===== config.mk =====
export PLATFORM = asap7
export DESIGN_NAME = fetch_sequencer_flat
export DESIGN_NICKNAME = d
export VERILOG_FILES = /design/src/rtl/fetch_sequencer_if.sv /design/src/rtl/fetch_sequencer.sv /design/src/flat_wrapper.sv
export SDC_FILE = /design/constraint.sdc
export NUM_CORES = 1
export LEC_CHECK = 0
export BUFFER_PORTS_ARGS = -buffer_cell BUFx2_ASAP7_75t_R
export CAP_MARGIN = 10
export CORE_ASPECT_RATIO = 0.8
export CORE_MARGIN = 2.5
export CORE_UTILIZATION = 41
export CORNER = WC
export DETAILED_ROUTE_END_ITERATION = 7
export GPL_TIMING_DRIVEN = 0
export PLACE_DENSITY_LB_ADDON = 0.05
export SYNTH_ARGS = -nofsm -noshare
export SYNTH_HDL_FRONTEND = slang
export SYNTH_SLANG_ARGS = --single-unit

===== constraint.sdc =====
# times in ps, capacitances in fF
create_clock -name clk -period 1037 [get_ports clk]
set_clock_uncertainty 15 [all_clocks]
set_input_delay 207.4 -clock clk [delete_from_list [all_inputs] [get_ports clk]]
set_output_delay 207.4 -clock clk [all_outputs]
set_load 2 [all_outputs]

===== src/rtl/fetch_sequencer_if.sv =====
// Fetch sequencer bus bundle: hazard/branch control, instruction-memory
// handshake and IF/ID pipeline register outputs.
// Modports:
//   master - environment side: drives stall, branch and memory read data.
//   slave  - fetch_sequencer side: drives memory address/squash, IF/ID and status.
// Signals:
//   stall_i, branch_taken_i, branch_target_i : pipeline control into fetch
//   imem_addr_o, imem_branch_taken_o         : request to instruction memory
//   imem_rdata_i                             : same-cycle word from memory
//   ifid_instr_o, ifid_pc_o, ifid_pcplus4_o,
//   ifid_valid_o                             : IF/ID pipeline register
//   halted_o, fault_o, fetch_count_o         : fetch status
interface fetch_sequencer_if #(
    parameter int unsigned ADDRESSWIDTH = 32
) ();
    logic                    stall_i;
    logic                    branch_taken_i;
    logic [ADDRESSWIDTH-1:0] branch_target_i;
    logic [ADDRESSWIDTH-1:0] imem_addr_o;
    logic                    imem_branch_taken_o;
    logic [31:0]             imem_rdata_i;
    logic [31:0]             ifid_instr_o;
    logic [ADDRESSWIDTH-1:0] ifid_pc_o;
    logic [ADDRESSWIDTH-1:0] ifid_pcplus4_o;
    logic                    ifid_valid_o;
    logic                    halted_o;
    logic                    fault_o;
    logic [31:0]             fetch_count_o;

    modport master (
        output stall_i, branch_taken_i, branch_target_i, imem_rdata_i,
        input  imem_addr_o, imem_branch_taken_o, ifid_instr_o, ifid_pc_o,
               ifid_pcplus4_o, ifid_valid_o, halted_o, fault_o, fetch_count_o
    );

    modport slave (
        input  stall_i, branch_taken_i, branch_target_i, imem_rdata_i,
        output imem_addr_o, imem_branch_taken_o, ifid_instr_o, ifid_pc_o,
               ifid_pcplus4_o, ifid_valid_o, halted_o, fault_o, fetch_count_o
    );
endinterface


===== src/rtl/fetch_sequencer.sv =====
// Instruction-fetch controller for the 5-stage MIPS-lite pipeline.
// Owns the PC, drives the combinational instruction memory, registers the
// fetched word into IF/ID, and handles stalls, branch redirects (one bubble),
// HALT detection and fetch faults (bad branch target or top-of-memory wrap).
// Ports:
//   clk   - pipeline clock, rising edge
//   rst_n - asynchronous active-low reset
//   bus   - fetch_sequencer_if.slave (control in, memory handshake, IF/ID, status)
module fetch_sequencer #(
    parameter int unsigned           ADDRESSWIDTH = 32,
    parameter int unsigned           MEM_BYTES    = 4096,
    parameter logic [ADDRESSWIDTH-1:0] RESET_PC   = '0,
    parameter logic [5:0]            HALT_OPCODE  = 6'h11,
    parameter logic [31:0]           NOP_WORD     = 32'h0000_0000
) (
    input logic            clk,
    input logic            rst_n,
    fetch_sequencer_if.slave bus
);

    typedef enum logic [1:0] {StRun, StHalted, StFault} state_e;

    // Highest legal fetch address, one bit wider so pc+4 cannot wrap in the compare.
    localparam logic [ADDRESSWIDTH:0] LastPc = (ADDRESSWIDTH+1)'(MEM_BYTES - 4);

    state_e                  state_q, state_d;
    logic [ADDRESSWIDTH-1:0] pc_q, pc_d;
    logic [31:0]             instr_q, instr_d;
    logic [ADDRESSWIDTH-1:0] ipc_q, ipc_d;
    logic [ADDRESSWIDTH-1:0] ipc4_q, ipc4_d;
    logic                    valid_q, valid_d;
    logic [31:0]             count_q, count_d;

    logic [ADDRESSWIDTH:0]   pc_plus4_ext;
    logic                    target_bad;
    logic                    is_halt;

    assign pc_plus4_ext = {1'b0, pc_q} + (ADDRESSWIDTH+1)'(4);
    assign target_bad   = (bus.branch_target_i[1:0] != 2'b00) ||
                          ({1'b0, bus.branch_target_i} > LastPc);
    assign is_halt      = (bus.imem_rdata_i[31:26] == HALT_OPCODE);

    // State and datapath registers.
    always_ff @(posedge clk or negedge rst_n) begin
        if (!rst_n) begin
            state_q <= StRun;
            pc_q    <= RESET_PC;
            instr_q <= NOP_WORD;
            ipc_q   <= '0;
            ipc4_q  <= '0;
            valid_q <= 1'b0;
            count_q <= '0;
        end else begin
            state_q <= state_d;
            pc_q    <= pc_d;
            instr_q <= instr_d;
            ipc_q   <= ipc_d;
            ipc4_q  <= ipc4_d;
            valid_q <= valid_d;
            count_q <= count_d;
        end
    end

    // Next-state logic.
    always_comb begin
        state_d = state_q;
        pc_d    = pc_q;
        instr_d = instr_q;
        ipc_d   = ipc_q;
        ipc4_d  = ipc4_q;
        valid_d = valid_q;
        count_d = count_q;

        unique case (state_q)
            StRun, StHalted: begin
                if (bus.branch_taken_i) begin
                    // A redirect voids any speculative HALT; the squashed word is never latched.
                    instr_d = NOP_WORD;
                    ipc_d   = '0;
                    ipc4_d  = '0;
                    valid_d = 1'b0;
                    if (target_bad) begin
                        state_d = StFault;
                    end else begin
                        state_d = StRun;
                        pc_d    = bus.branch_target_i;
                    end
                end else if (bus.stall_i) begin
                    // Hold everything.
                end else if (state_q == StRun) begin
                    instr_d = bus.imem_rdata_i;
                    ipc_d   = pc_q;
                    ipc4_d  = pc_plus4_ext[ADDRESSWIDTH-1:0];
                    valid_d = 1'b1;
                    count_d = (count_q == 32'hFFFF_FFFF) ? count_q : count_q + 32'd1;
                    if (is_halt) begin
                        state_d = StHalted;
                    end else if (pc_plus4_ext > LastPc) begin
                        state_d = StFault;
                    end else begin
                        pc_d = pc_plus4_ext[ADDRESSWIDTH-1:0];
                    end
                end else begin
                    instr_d = NOP_WORD;
                    ipc_d   = '0;
                    ipc4_d  = '0;
                    valid_d = 1'b0;
                end
            end
            StFault: begin
                // Terminal: branches ignored, bubbles unless stalled.
                if (!bus.stall_i) begin
                    instr_d = NOP_WORD;
                    ipc_d   = '0;
                    ipc4_d  = '0;
                    valid_d = 1'b0;
                end
            end
            default: begin
                state_d = StFault;
            end
        endcase
    end

    // Outputs.
    always_comb begin
        bus.imem_addr_o         = pc_q;
        bus.imem_branch_taken_o = bus.branch_taken_i;
        bus.ifid_instr_o        = instr_q;
        bus.ifid_pc_o           = ipc_q;
        bus.ifid_pcplus4_o      = ipc4_q;
        bus.ifid_valid_o        = valid_q;
        bus.halted_o            = (state_q == StHalted);
        bus.fault_o             = (state_q == StFault);
        bus.fetch_count_o       = count_q;
    end

endmodule


===== src/flat_wrapper.sv =====
// flat-port wrapper written by rule: the top's interface ports become plain ports
module fetch_sequencer_flat 
#(
    parameter int unsigned           ADDRESSWIDTH = 32,
    parameter int unsigned           MEM_BYTES    = 4096,
    parameter logic [ADDRESSWIDTH-1:0] RESET_PC   = '0,
    parameter logic [5:0]            HALT_OPCODE  = 6'h11,
    parameter logic [31:0]           NOP_WORD     = 32'h0000_0000
)
  (clk, rst_n, bus_stall_i, bus_branch_taken_i, bus_branch_target_i, bus_imem_rdata_i, bus_imem_addr_o, bus_imem_branch_taken_o, bus_ifid_instr_o, bus_ifid_pc_o, bus_ifid_pcplus4_o, bus_ifid_valid_o, bus_halted_o, bus_fault_o, bus_fetch_count_o);
  fetch_sequencer_if #(.ADDRESSWIDTH(ADDRESSWIDTH)) bus_i ();
  input logic clk;
  input logic rst_n;
  input wire logic [$bits(bus_i.stall_i)-1:0] bus_stall_i;
  input wire logic [$bits(bus_i.branch_taken_i)-1:0] bus_branch_taken_i;
  input wire logic [$bits(bus_i.branch_target_i)-1:0] bus_branch_target_i;
  input wire logic [$bits(bus_i.imem_rdata_i)-1:0] bus_imem_rdata_i;
  output wire logic [$bits(bus_i.imem_addr_o)-1:0] bus_imem_addr_o;
  output wire logic [$bits(bus_i.imem_branch_taken_o)-1:0] bus_imem_branch_taken_o;
  output wire logic [$bits(bus_i.ifid_instr_o)-1:0] bus_ifid_instr_o;
  output wire logic [$bits(bus_i.ifid_pc_o)-1:0] bus_ifid_pc_o;
  output wire logic [$bits(bus_i.ifid_pcplus4_o)-1:0] bus_ifid_pcplus4_o;
  output wire logic [$bits(bus_i.ifid_valid_o)-1:0] bus_ifid_valid_o;
  output wire logic [$bits(bus_i.halted_o)-1:0] bus_halted_o;
  output wire logic [$bits(bus_i.fault_o)-1:0] bus_fault_o;
  output wire logic [$bits(bus_i.fetch_count_o)-1:0] bus_fetch_count_o;
  assign bus_i.stall_i = bus_stall_i;
  assign bus_i.branch_taken_i = bus_branch_taken_i;
  assign bus_i.branch_target_i = bus_branch_target_i;
  assign bus_i.imem_rdata_i = bus_imem_rdata_i;
  assign bus_imem_addr_o = bus_i.imem_addr_o;
  assign bus_imem_branch_taken_o = bus_i.imem_branch_taken_o;
  assign bus_ifid_instr_o = bus_i.ifid_instr_o;
  assign bus_ifid_pc_o = bus_i.ifid_pc_o;
  assign bus_ifid_pcplus4_o = bus_i.ifid_pcplus4_o;
  assign bus_ifid_valid_o = bus_i.ifid_valid_o;
  assign bus_halted_o = bus_i.halted_o;
  assign bus_fault_o = bus_i.fault_o;
  assign bus_fetch_count_o = bus_i.fetch_count_o;
  fetch_sequencer #(.ADDRESSWIDTH(ADDRESSWIDTH), .MEM_BYTES(MEM_BYTES), .RESET_PC(RESET_PC), .HALT_OPCODE(HALT_OPCODE), .NOP_WORD(NOP_WORD)) u_core (.clk(clk), .rst_n(rst_n), .bus(bus_i));
endmodule

## Yosys cells after proc, flatten, opt, wreduce, memory -nomap -nowiden

Cells that the tools add are included.

- Add/subtract/negate cells: 2
- Magnitude comparators: 2
- Mux-type cells: 31
- Bitwise logic cells: 4
- Reduce and logical (&&, ||, !) cells: 10
- Equality and inequality tests: 12

Operators with widths:

| cell | count |
|---|---|
| $mux 32 | 16 |
| $pmux 32 s2 | 3 |
| $add 32x3->33 const B | 1 |
| $gt 33x12->1 const B | 1 |
| $add 32x1->32 const B | 1 |
| $eq 32x32->1 const B | 1 |
| $gt 32x12->1 const B | 1 |
| $mux 2 | 6 |
| $ne 2x2->1 const B | 4 |
| $eq 6x5->1 const B | 1 |
| $reduce_and 6->1 | 1 |
| $reduce_bool 2->1 | 3 |
| $reduce_and 5->1 | 1 |
| $mux 1 | 4 |
| $ne 4x2->1 const B | 1 |
| $not 1->1 | 4 |
| $pmux 2 s2 | 1 |
| $reduce_and 4->1 | 1 |
| $ne 3x2->1 const B | 1 |
| $ne 3x3->1 const B | 1 |
| $reduce_and 3->1 | 1 |
| $eq 2x1->1 const B | 1 |
| $eq 2x2->1 const B | 1 |
| $logic_not 2->1 | 1 |
| other kinds (4) | 4 |

- Input bits: 68
- Flip-flop bits (word level): 163
- Word-level logic and storage cells: 68
- Output and inout bits: 164

## Logic depth before layout (Yosys ltp)

Gate-level depths: netlist of the first run.

- Depth in word-level cells: 8
- Depth in mapped cells: 13
- Gate-level depth less buffers: 9

## Worst setup path before layout of the first run

Ideal clock, no wire load.

- Path type: input -> register
- From: in bus_branch_taken_i
- To: reg u_core.count_q[31], in the netlist u_core.bus.fetch_count_o[31]
- Path slack: 313.8 ps
- Path buffers: 2
- Setup time: 38.3 ps
- Stages on the path: 10
- Arrival time: 669.9 ps
- Required time: 983.7 ps
- Cells stage by stage: BUFx6f OR4x1 BUFx2 NOR2x1 OAI21x1 OR3x1 OR3x1 OR4x1 OR3x1 NAND2x1

- Cells in the longest elaborated chain, start to end: 2

Ends and longest elaborated chain:

| what | line | text |
|---|---|---|
| start, declared | flat_wrapper.sv:15 | `input wire logic [$bits(bus_i.branch_taken_i)-1:0] bus_branch_taken_i;` |
| $not 1->1 (no line) | -- |  |
| $reduce_and 5->1 (no line) | -- |  |
| end signal, assigned | fetch_sequencer.sv:60 | `count_q <= count_d;` |
| end, declared | fetch_sequencer.sv:32 | `logic [31:0] count_q, count_d;` |

No other way between the ends.
A chain may end at the register's enable or synchronous reset.

## Worst setup path after layout of the first run

- From: reg u_core.pc_q[3], in the netlist u_core.bus.imem_addr_o[3]
- To: reg u_core.pc_q[9], in the netlist u_core.bus.imem_addr_o[9]

- Cells in the longest elaborated chain, start to end: 6
- Elaborated cells between the ends (all ways): 9
- Classes of those cells: 1 x add/sub; 1 x order compare; 1 x eq/ne; 5 x mux; 1 x reduce/logical

Ends and longest elaborated chain:

| what | line | text |
|---|---|---|
| start, declared | fetch_sequencer.sv:27 | `logic [ADDRESSWIDTH-1:0] pc_q, pc_d;` |
| start signal, assigned | fetch_sequencer.sv:55 | `pc_q <= pc_d;` |
| $add 32x3->33 (*) | fetch_sequencer.sv:38 | `assign pc_plus4_ext = {1'b0, pc_q} + (ADDRESSWIDTH+1)'(4);` |
| parallel branches: the longest is 5 deep, another holds $gt 33x12->1 | -- |  |

Mark *: on every way between the ends. The select of a mux whose other input is x is not followed.

==> run summary, run 1 <==
ROUTE
--------------------------------------------------------------------------------------
Count of vias placed by the detailed router .............................         8948
Routed wire per std cell ................................................     2.496 um
ANT nets after route ....................................................            0
Remaining DRCs ..........................................................            0
Total Wirelength ........................................................     3.322 mm
Iteration-0 DRC Markers .................................................          241
First-pass iteration count of the detailed router .......................            4
Via density per instance ................................................        6.723

CLOCK TREE
--------------------------------------------------------------------------------------
Clock tree from TritonCTS ...............................................         done
Resize count post-CTS ...................................................            0
Clock sinks .............................................................          161
H-tree levels ...........................................................            4
Post-cts hold buffer count ..............................................            0
Max Buffers Root-to-Sink ................................................            2
Clock root buffer master ................................................        BUFx4
Number of setup buffers added after CTS .................................            0
Number of clock buffers inserted by TritonCTS ...........................           17
Clock latency on the worst-skew pair ....................................       127 ps
Clock slew at the register clock pins of the worst setup and hold paths .        26 ps

CELLS AND AREA
--------------------------------------------------------------------------------------
Finished Layout Cells ...................................................         1331
Post-route cell area ....................................................   149.8 um^2
Layout cell share with drive strength beyond 1 ..........................       0.3890
Antenna diode instance count ............................................            0
Number of nets in the finished design ...................................         1276
Area Overhead vs Synth ..................................................       28.13%
Final cell utilization of the core ......................................       0.5369

FLOORPLAN
--------------------------------------------------------------------------------------
Core Footprint ..........................................................   279.1 um^2
Number of top-level pins ................................................          232
Number of placement rows ................................................           55
Die boundary height .....................................................     20.11 um
Starting Density ........................................................       0.4190
Die outline width .......................................................     23.88 um
Area of the die .........................................................   480.1 um^2

GLOBAL ROUTING
--------------------------------------------------------------------------------------
Overall routing resource usage ..........................................      0.08134
GRT Residual Overflow ...................................................            0
Largest net degree at the start of global routing .......................           66
Via count of the first global-routing pass ..............................         7837
Global-route wire length before repair ..................................     4.800 mm

SYNTH
--------------------------------------------------------------------------------------
Synthesized netlist cell count ..........................................          796
Fraction of synthesized cell area taken by the top area cell type .......       0.5219
Dominant synthesized flop cell ..........................................  DFFASRHQNx1
Most area-hungry cell type in the Yosys netlist .........................  DFFASRHQNx1
Count of warnings emitted by yosys ......................................            1
Top cells by area in the synthesized netlist ............................ DFFASRHQNx1, INVx1, AO32x1
Dominant cell by count in the synthesized netlist .......................        INVx1
Sequential share of the synthesized area ................................       0.5219
FFs w/ async S/R, synth .................................................        1.000
Yosys reg bits ..........................................................          161
Avg Inst Size Synth .....................................................  0.1469 um^2
Area of the mapped netlist ..............................................   116.9 um^2
Cell types with the highest counts after synthesis ...................... INVx1, DFFASRHQNx1, BUFx2
Synth cell types ........................................................           43

TIMING
--------------------------------------------------------------------------------------
Count of pins over their slew limit .....................................            0
Remaining max-slew budget at the tightest pin ...........................       0.5383
Final setup violation count .............................................            0
Final clock period utilization by the worst path ........................       0.7358
Final worst setup slack .................................................     273.9 ps
Hold slack final ........................................................     67.35 ps
Setup_tns ...............................................................         0 ps
Worst-Margin Slew .......................................................     147.8 ps
Final period demand of the worst path ...................................     763.1 ps
RSZ-0062 raised after global routing ....................................        false
F_max ...................................................................     1310 MHz
Final Hold Viols ........................................................            0

WORST SETUP PATH
--------------------------------------------------------------------------------------
Buffer and inverter count on the worst path .............................            2
Crit path arrival time ..................................................       842 ps
Cell with the largest stage delay on the worst path .....................  DFFASRHQNx1
Kind of cell adding the most delay to the critical path ................. simple AND/OR/NAND/NOR gates
CP Cell Sequence ........................................................ OR4x1 > BUFx6f > OR4x2 > OR2x4 > XNOR2x2 > AND5x1 > AND5x1 > AO31x2 > BUFx12f > OA21x2 > OA22x2
Crit path from .......................................................... u_core.bus.imem_addr_o[3]
Worst path most repeated cell ...........................................       AND5x1
CP Max Fanout ...........................................................           10
Endpoint required time on the critical path .............................      1116 ps
Setup crit end kind .....................................................     register
Reg-to-reg critical path startpoint ..................................... u_core.bus.imem_addr_o[3]
CP startpoint kind ......................................................     register
CP Class ................................................................ register to register
Delay of the slowest critical-path stage ................................       128 ps

STATUS
--------------------------------------------------------------------------------------
Outcome .................................................................    completed

POWER AND IR DROP
--------------------------------------------------------------------------------------
Worst IR drop on VDD ....................................................    0.8850 mV
Overall power consumption ...............................................     231.3 uW
Cell leakage power ......................................................      1873 nW
Total power density per cell area ....................................... 1544 nW/um^2

PLACED DESIGN
--------------------------------------------------------------------------------------
Port-buffer cells .......................................................          231
Setup Slack @ Placement .................................................     229.6 ps
Total cell area at the placement stage ..................................   144.8 um^2
Instance count after placement with tap cells included ..................         1299
Final weighted congestion in routability-driven placement ...............       0.5497
Hpwl dp .................................................................     2.641 mm

HOLD PATH
--------------------------------------------------------------------------------------
Source of the worst hold timing path .................................... u_core.bus.ifid_pcplus4_o[8]
Worst hold path type .................................................... register to register

JOB
--------------------------------------------------------------------------------------
# Max-Cap Violations ....................................................            0

sequential cells by signal, indices dropped and copies added, names as in the netlist:
| register | cells |
|---|---|
| u_core.bus.fetch_count_o | 32 |
| u_core.bus.ifid_instr_o | 32 |
| u_core.bus.ifid_pc_o | 30 |
| u_core.bus.ifid_pcplus4_o | 32 |
| u_core.bus.ifid_valid_o | 1 |
| u_core.bus.imem_addr_o | 32 |
| u_core.state_q | 2 |
final timing paths:
| kind | endpoint | slack (ps) | depth (start not counted) |
|---|---|---|---|
| worst max-delay path | u_core.bus.imem_addr_o[9] | 274 | 11 |
| worst min-delay path | u_core.bus.ifid_pcplus4_o[8] | 67 | 1 |
| worst max register to register | u_core.bus.imem_addr_o[9] | 274 | 11 |
| worst min register to register | u_core.bus.ifid_pcplus4_o[8] | 67 | 1 |
| max in group asynchronous | u_core.bus.ifid_pc_o[17] | 767 | 2 |
| min in group asynchronous | u_core.bus.fetch_count_o[1] | 82 | 1 |
layout make-up:
class	instances	area, um^2
Tap cell	110	3.208
Clock buffer	25	4.389
Clock inverter	7	0.5978
Timing Repair Buffer	233	17.70
Tie cell	161	7.042
Inverter	170	7.509
Buffer	104	8.471
Sequential cell	161	61.03
Fill cell	1605	129.2
Multi-Input combinational cell	360	39.88
worst reg2reg max path, delay by kind of cell (launching register included):
kind / cells / stage delay (ps)
AND/OR/NAND/NOR: 5 / 345
buffers and inverters: 2 / 77
AO/OA/AOI/OAI: 3 / 117
XOR/XNOR: 1 / 50
flip-flops: 1 / 128
routing by layer:
metal / global-route usage / wire length, um / share of wire
M2: 0.1895 / 1289 / 0.39
M3: 0.1440 / 1421 / 0.43
M4: 0.04543 / 470 / 0.14
M5: 0.02356 / 141 / 0.042
M6: 0 / 0 / 0
M7: 0 / 0 / 0
logic make-up (layout without fill, tap and decap cells):
group	Yosys count	in the layout	share of synthesized area
XOR/XNOR	36	36	0.04950
AND/OR/NAND/NOR	173	173	0.1383
other	1	161	0.0003741
AO/OA/AOI/OAI	151	151	0.1532
buffers and inverters	274	539	0.1367
flip-flops	161	161	0.5219
cell usage in the layout, fill, tap and decap left out, drive strengths merged, types with 16 or more instances in the layout:
master and count:
BUF 362, INV 177, DFFASRHQN 161, TIEHI 161, AO32 62, NOR2 35, XNOR2 35, OR3 29
OR4 24, AO21 23, AND3 20, OR2 18, AND2 16, NAND2 16, OAI22 16
report_power, final:
group	internal (mW)	switching (mW)	total, mW
Clock	0.0694	0.0544	0.124
Sequential	0.0890	0.0000595	0.0894
Combinational	0.00505	0.0115	0.0180
No activity file was read; power rests on OpenSTA's default activity.
==> run 2: changes to the inputs <==
ABC_AREA = 1   (was unset)
clock period = 748 ps   (was 1037 ps; I/O delays follow)
==> run summary, run 2 <==
POWER AND IR DROP
--------------------------------------------------------------------------------------
Total power density per cell area ....................................... 2266 nW/um^2   +47%
Cell leakage power ......................................................      1928 nW   +2.9%
Internal power ..........................................................     247.3 uW   +51%
Switching part of the total .............................................       0.3207   +0.03566
Sw Pwr ..................................................................     117.7 uW   +78%
Worst IR drop on VDD ....................................................     1.176 mV   +33%
Overall power consumption ...............................................     366.9 uW   +59%
Part of the power in combinational logic ................................        0.165   +0.087
Share of total power in the clock network ...............................        0.483   -0.053
Sequential share of power ...............................................        0.352   -0.035

TIMING
--------------------------------------------------------------------------------------
Count of pins over their slew limit .....................................            0   unchanged
Setup_tns ...............................................................         0 ps   unchanged
Hold slack final ........................................................     34.34 ps   -33.01 ps
Remaining max-slew budget at the tightest pin ...........................       0.6078   +0.06952
Final setup violation count .............................................            0   unchanged
Final Hold Viols ........................................................            0   unchanged
Final clock period utilization by the worst path ........................       0.9498   +0.2139
F_max ...................................................................     1408 MHz   +7.4%
Final period demand of the worst path ...................................     710.4 ps   -52.63 ps
Worst-Margin Slew .......................................................     125.5 ps   -22.25 ps
RSZ-0062 raised after global routing ....................................        false
Final worst setup slack .................................................     37.56 ps   -236.4 ps

SYNTH
--------------------------------------------------------------------------------------
Dominant cell by count in the synthesized netlist .......................        INVx1
Synthesized netlist cell count ..........................................          930   +17%
Cell types with the highest counts after synthesis ...................... INVx1, DFFASRHQNx1, BUFx2
Most area-hungry cell type in the Yosys netlist .........................  DFFASRHQNx1
FFs w/ async S/R, synth .................................................        1.000   unchanged
Avg Inst Size Synth .....................................................  0.1380 um^2   -6.1%
Yosys reg bits ..........................................................          161   unchanged
Synth cell types ........................................................           32   -26%
Fraction of synthesized cell area taken by the top area cell type .......       0.4755   -0.04643
Count of warnings emitted by yosys ......................................            1   unchanged
Dominant synthesized flop cell ..........................................  DFFASRHQNx1
Area of the mapped netlist ..............................................   128.3 um^2   +9.8%
Sequential share of the synthesized area ................................       0.4755   -0.04643
Top cells by area in the synthesized netlist ............................ DFFASRHQNx1, AO32x1, BUFx2

ROUTE
--------------------------------------------------------------------------------------
Via density per instance ................................................        6.612   -1.6%
Iteration-0 DRC Markers .................................................          264   +9.5%
Total Wirelength ........................................................     3.596 mm   +8.2%
Routed wire per std cell ................................................     2.443 um   -2.1%
ANT nets after route ....................................................            0   unchanged
Remaining DRCs ..........................................................            0   unchanged
First-pass iteration count of the detailed router .......................            4   unchanged
Count of vias placed by the detailed router .............................         9733   +8.8%

CLOCK TREE
--------------------------------------------------------------------------------------
Clock root buffer master ................................................        BUFx4
Clock tree from TritonCTS ...............................................         done
Clock sinks .............................................................          161   unchanged
Number of clock buffers inserted by TritonCTS ...........................           17   unchanged
Resize count post-CTS ...................................................            0   unchanged
Clock latency on the worst-skew pair ....................................       130 ps   +3 ps
H-tree levels ...........................................................            4   unchanged
Clock slew at the register clock pins of the worst setup and hold paths .        24 ps   -2 ps
Max Buffers Root-to-Sink ................................................            2   unchanged

GLOBAL ROUTING
--------------------------------------------------------------------------------------
GRT Residual Overflow ...................................................            0   unchanged
GR M4 Demand/Resource ...................................................      0.05882   +0.01339
Via count of the first global-routing pass ..............................         8763   +12%
Most heavily used metal layer in global routing .........................           M2
Global-route wire length before repair ..................................     5.277 mm   +9.9%
Global routing M3 resource utilization ..................................       0.1424   -0.001623
Largest net degree at the start of global routing .......................           65   -1.5%
Global routing usage on M2 ..............................................       0.1844   -0.005070
Overall routing resource usage ..........................................      0.08312   +0.001781

FLOORPLAN
--------------------------------------------------------------------------------------
Number of top-level pins ................................................          232   unchanged
Number of placement rows ................................................           57   +3.6%
Area of the die .........................................................   516.1 um^2   +7.5%
Core Footprint ..........................................................   303.3 um^2   +8.7%
Starting Density ........................................................       0.4231   +0.004101
Die outline width .......................................................     24.78 um   +3.8%
Die boundary height .....................................................     20.83 um   +3.6%

CELLS AND AREA
--------------------------------------------------------------------------------------
Area Overhead vs Synth ..................................................       26.13%
Most used cells in the layout excluding fill and tap cells .............. BUFx2, INVx1, DFFASRHQNx1, TIEHIx1, AO32x1
Finished Layout Cells ...................................................         1472   +11%
Post-route cell area ....................................................   161.9 um^2   +8.0%
Number of nets in the finished design ...................................         1413   +11%
Most common cell after layout, fill and taps aside ......................        BUFx2
Final cell utilization of the core ......................................       0.5337   -0.003216
Antenna diode instance count ............................................            0   unchanged
Layout cell share with drive strength beyond 1 ..........................       0.3557   -0.03336

HOLD PATH
--------------------------------------------------------------------------------------
Worst hold path type .................................................... primary input to async pin

WORST SETUP PATH
--------------------------------------------------------------------------------------
CP Max Fanout ...........................................................           10   unchanged
CP startpoint kind ......................................................     register
Endpoint required time on the critical path .............................       828 ps   -288 ps
Worst-case reg-to-reg path depth ........................................           14   +3
CP Class ................................................................ register to register
Worst reg2reg setup slack ...............................................        38 ps   -236 ps
Reg-to-reg critical path endpoint ....................................... u_core.bus.imem_addr_o[27]
Setup crit end kind .....................................................     register
Reg-to-reg critical path startpoint ..................................... u_core.bus.imem_addr_o[3]
Crit path arrival time ..................................................       790 ps   -52 ps

PLACED DESIGN
--------------------------------------------------------------------------------------
Instance count after placement with tap cells included ..................         1437   +11%
Port-buffer cells .......................................................          231   unchanged
Setup Slack @ Placement .................................................     28.07 ps   -201.5 ps
Final weighted congestion in routability-driven placement ...............       0.5471   -0.47%
Total cell area at the placement stage ..................................   156.5 um^2   +8.0%
Hpwl dp .................................................................     2.900 mm   +9.8%

STATUS
--------------------------------------------------------------------------------------
Outcome .................................................................    completed

JOB
--------------------------------------------------------------------------------------
# Max-Cap Violations ....................................................            0   unchanged

## run 2: cell count changes after synthesis, moves of 17 or more
cell,previous run,this run
XOR2x2,1,36
AND3x1,20,54
XNOR2x2,34,0
NAND2x1,16,46
OAI21x1,13,38
NOR2x1,34,58
BUFx2,92,112
AOI21x1,6,23
OR3x1,28,11
## run 2: power by group through the flow
stage	clock network [mW]	logic, mW	registers [mW]
finish	0.177	0.0604	0.129
global route	0.187	0.0642	0.129
CTS	0.180	0.0604	0.129
detailed placement	0	0.0602	0.132
global placement	0	0.0587	0.132
floorplan	0	0.0369	0.132
## run 2: worst max-delay path by stage
| stage | cells past startpoint | start | endpoint |
|---|---|---|---|
| after CTS | 14 | u_core.bus.imem_addr_o[2] | u_core.bus.imem_addr_o[9] |
| after global placement | 14 | u_core.bus.imem_addr_o[2] | u_core.bus.imem_addr_o[11] |
| after global routing | 14 | u_core.bus.imem_addr_o[3] | u_core.bus.imem_addr_o[25] |
| final | 14 | u_core.bus.imem_addr_o[3] | u_core.bus.imem_addr_o[27] |
| after detailed placement | 14 | u_core.bus.imem_addr_o[2] | u_core.bus.imem_addr_o[10] |
| after floorplan | 13 | u_core.bus.imem_addr_o[3] | u_core.bus.imem_addr_o[10] |
## run 2: final cells by class
type	instances	area (um^2)
tie cells	161	7.042
fillers	1796	141.5
well taps	114	3.324
multi-input cells	461	50.33
inverters	193	8.602
clock inverters	7	0.5540
repair buffers	236	18.11
plain buffers	114	8.340
flip-flops and latches	161	61.03
clock buffers	25	4.549
## run 2: repair_timing
action | CTS | global route
hold buffers | 0 | 1
setup endpoints to repair | 0 | 14
setup buffers | 0 | 2
hold endpoints to repair | 0 | 1
## run 2: logic make-up after synthesis
kind of cell / share of synthesized area
other: 0.0003408
flip-flops: 0.4755
AO/OA/AOI/OAI: 0.1470
buffers and inverters: 0.1320
AND/OR/NAND/NOR: 0.1988
XOR/XNOR: 0.04635
## run 2: layer usage
metal  part of all wire  wire length (um)
M5                0.053               191
M7                    0                 0
M6                    0                 0
M2                 0.39              1392
M3                 0.41              1469
M4                 0.15               542
## run 2: critical path, cell delays in order (launching register included)
cell	delay (ps)
DFFASRHQNx1	116
NOR2x2	50
NAND2x2	41
NOR2x2	52
NAND3x2	56
INVx3	31
NAND2x1	30
NAND2x1	24
NAND2x1	25
NOR2x1	25
NAND3x1	42
NOR3x1	32
OAI21x1	31
BUFx2	59
AND2x2	41
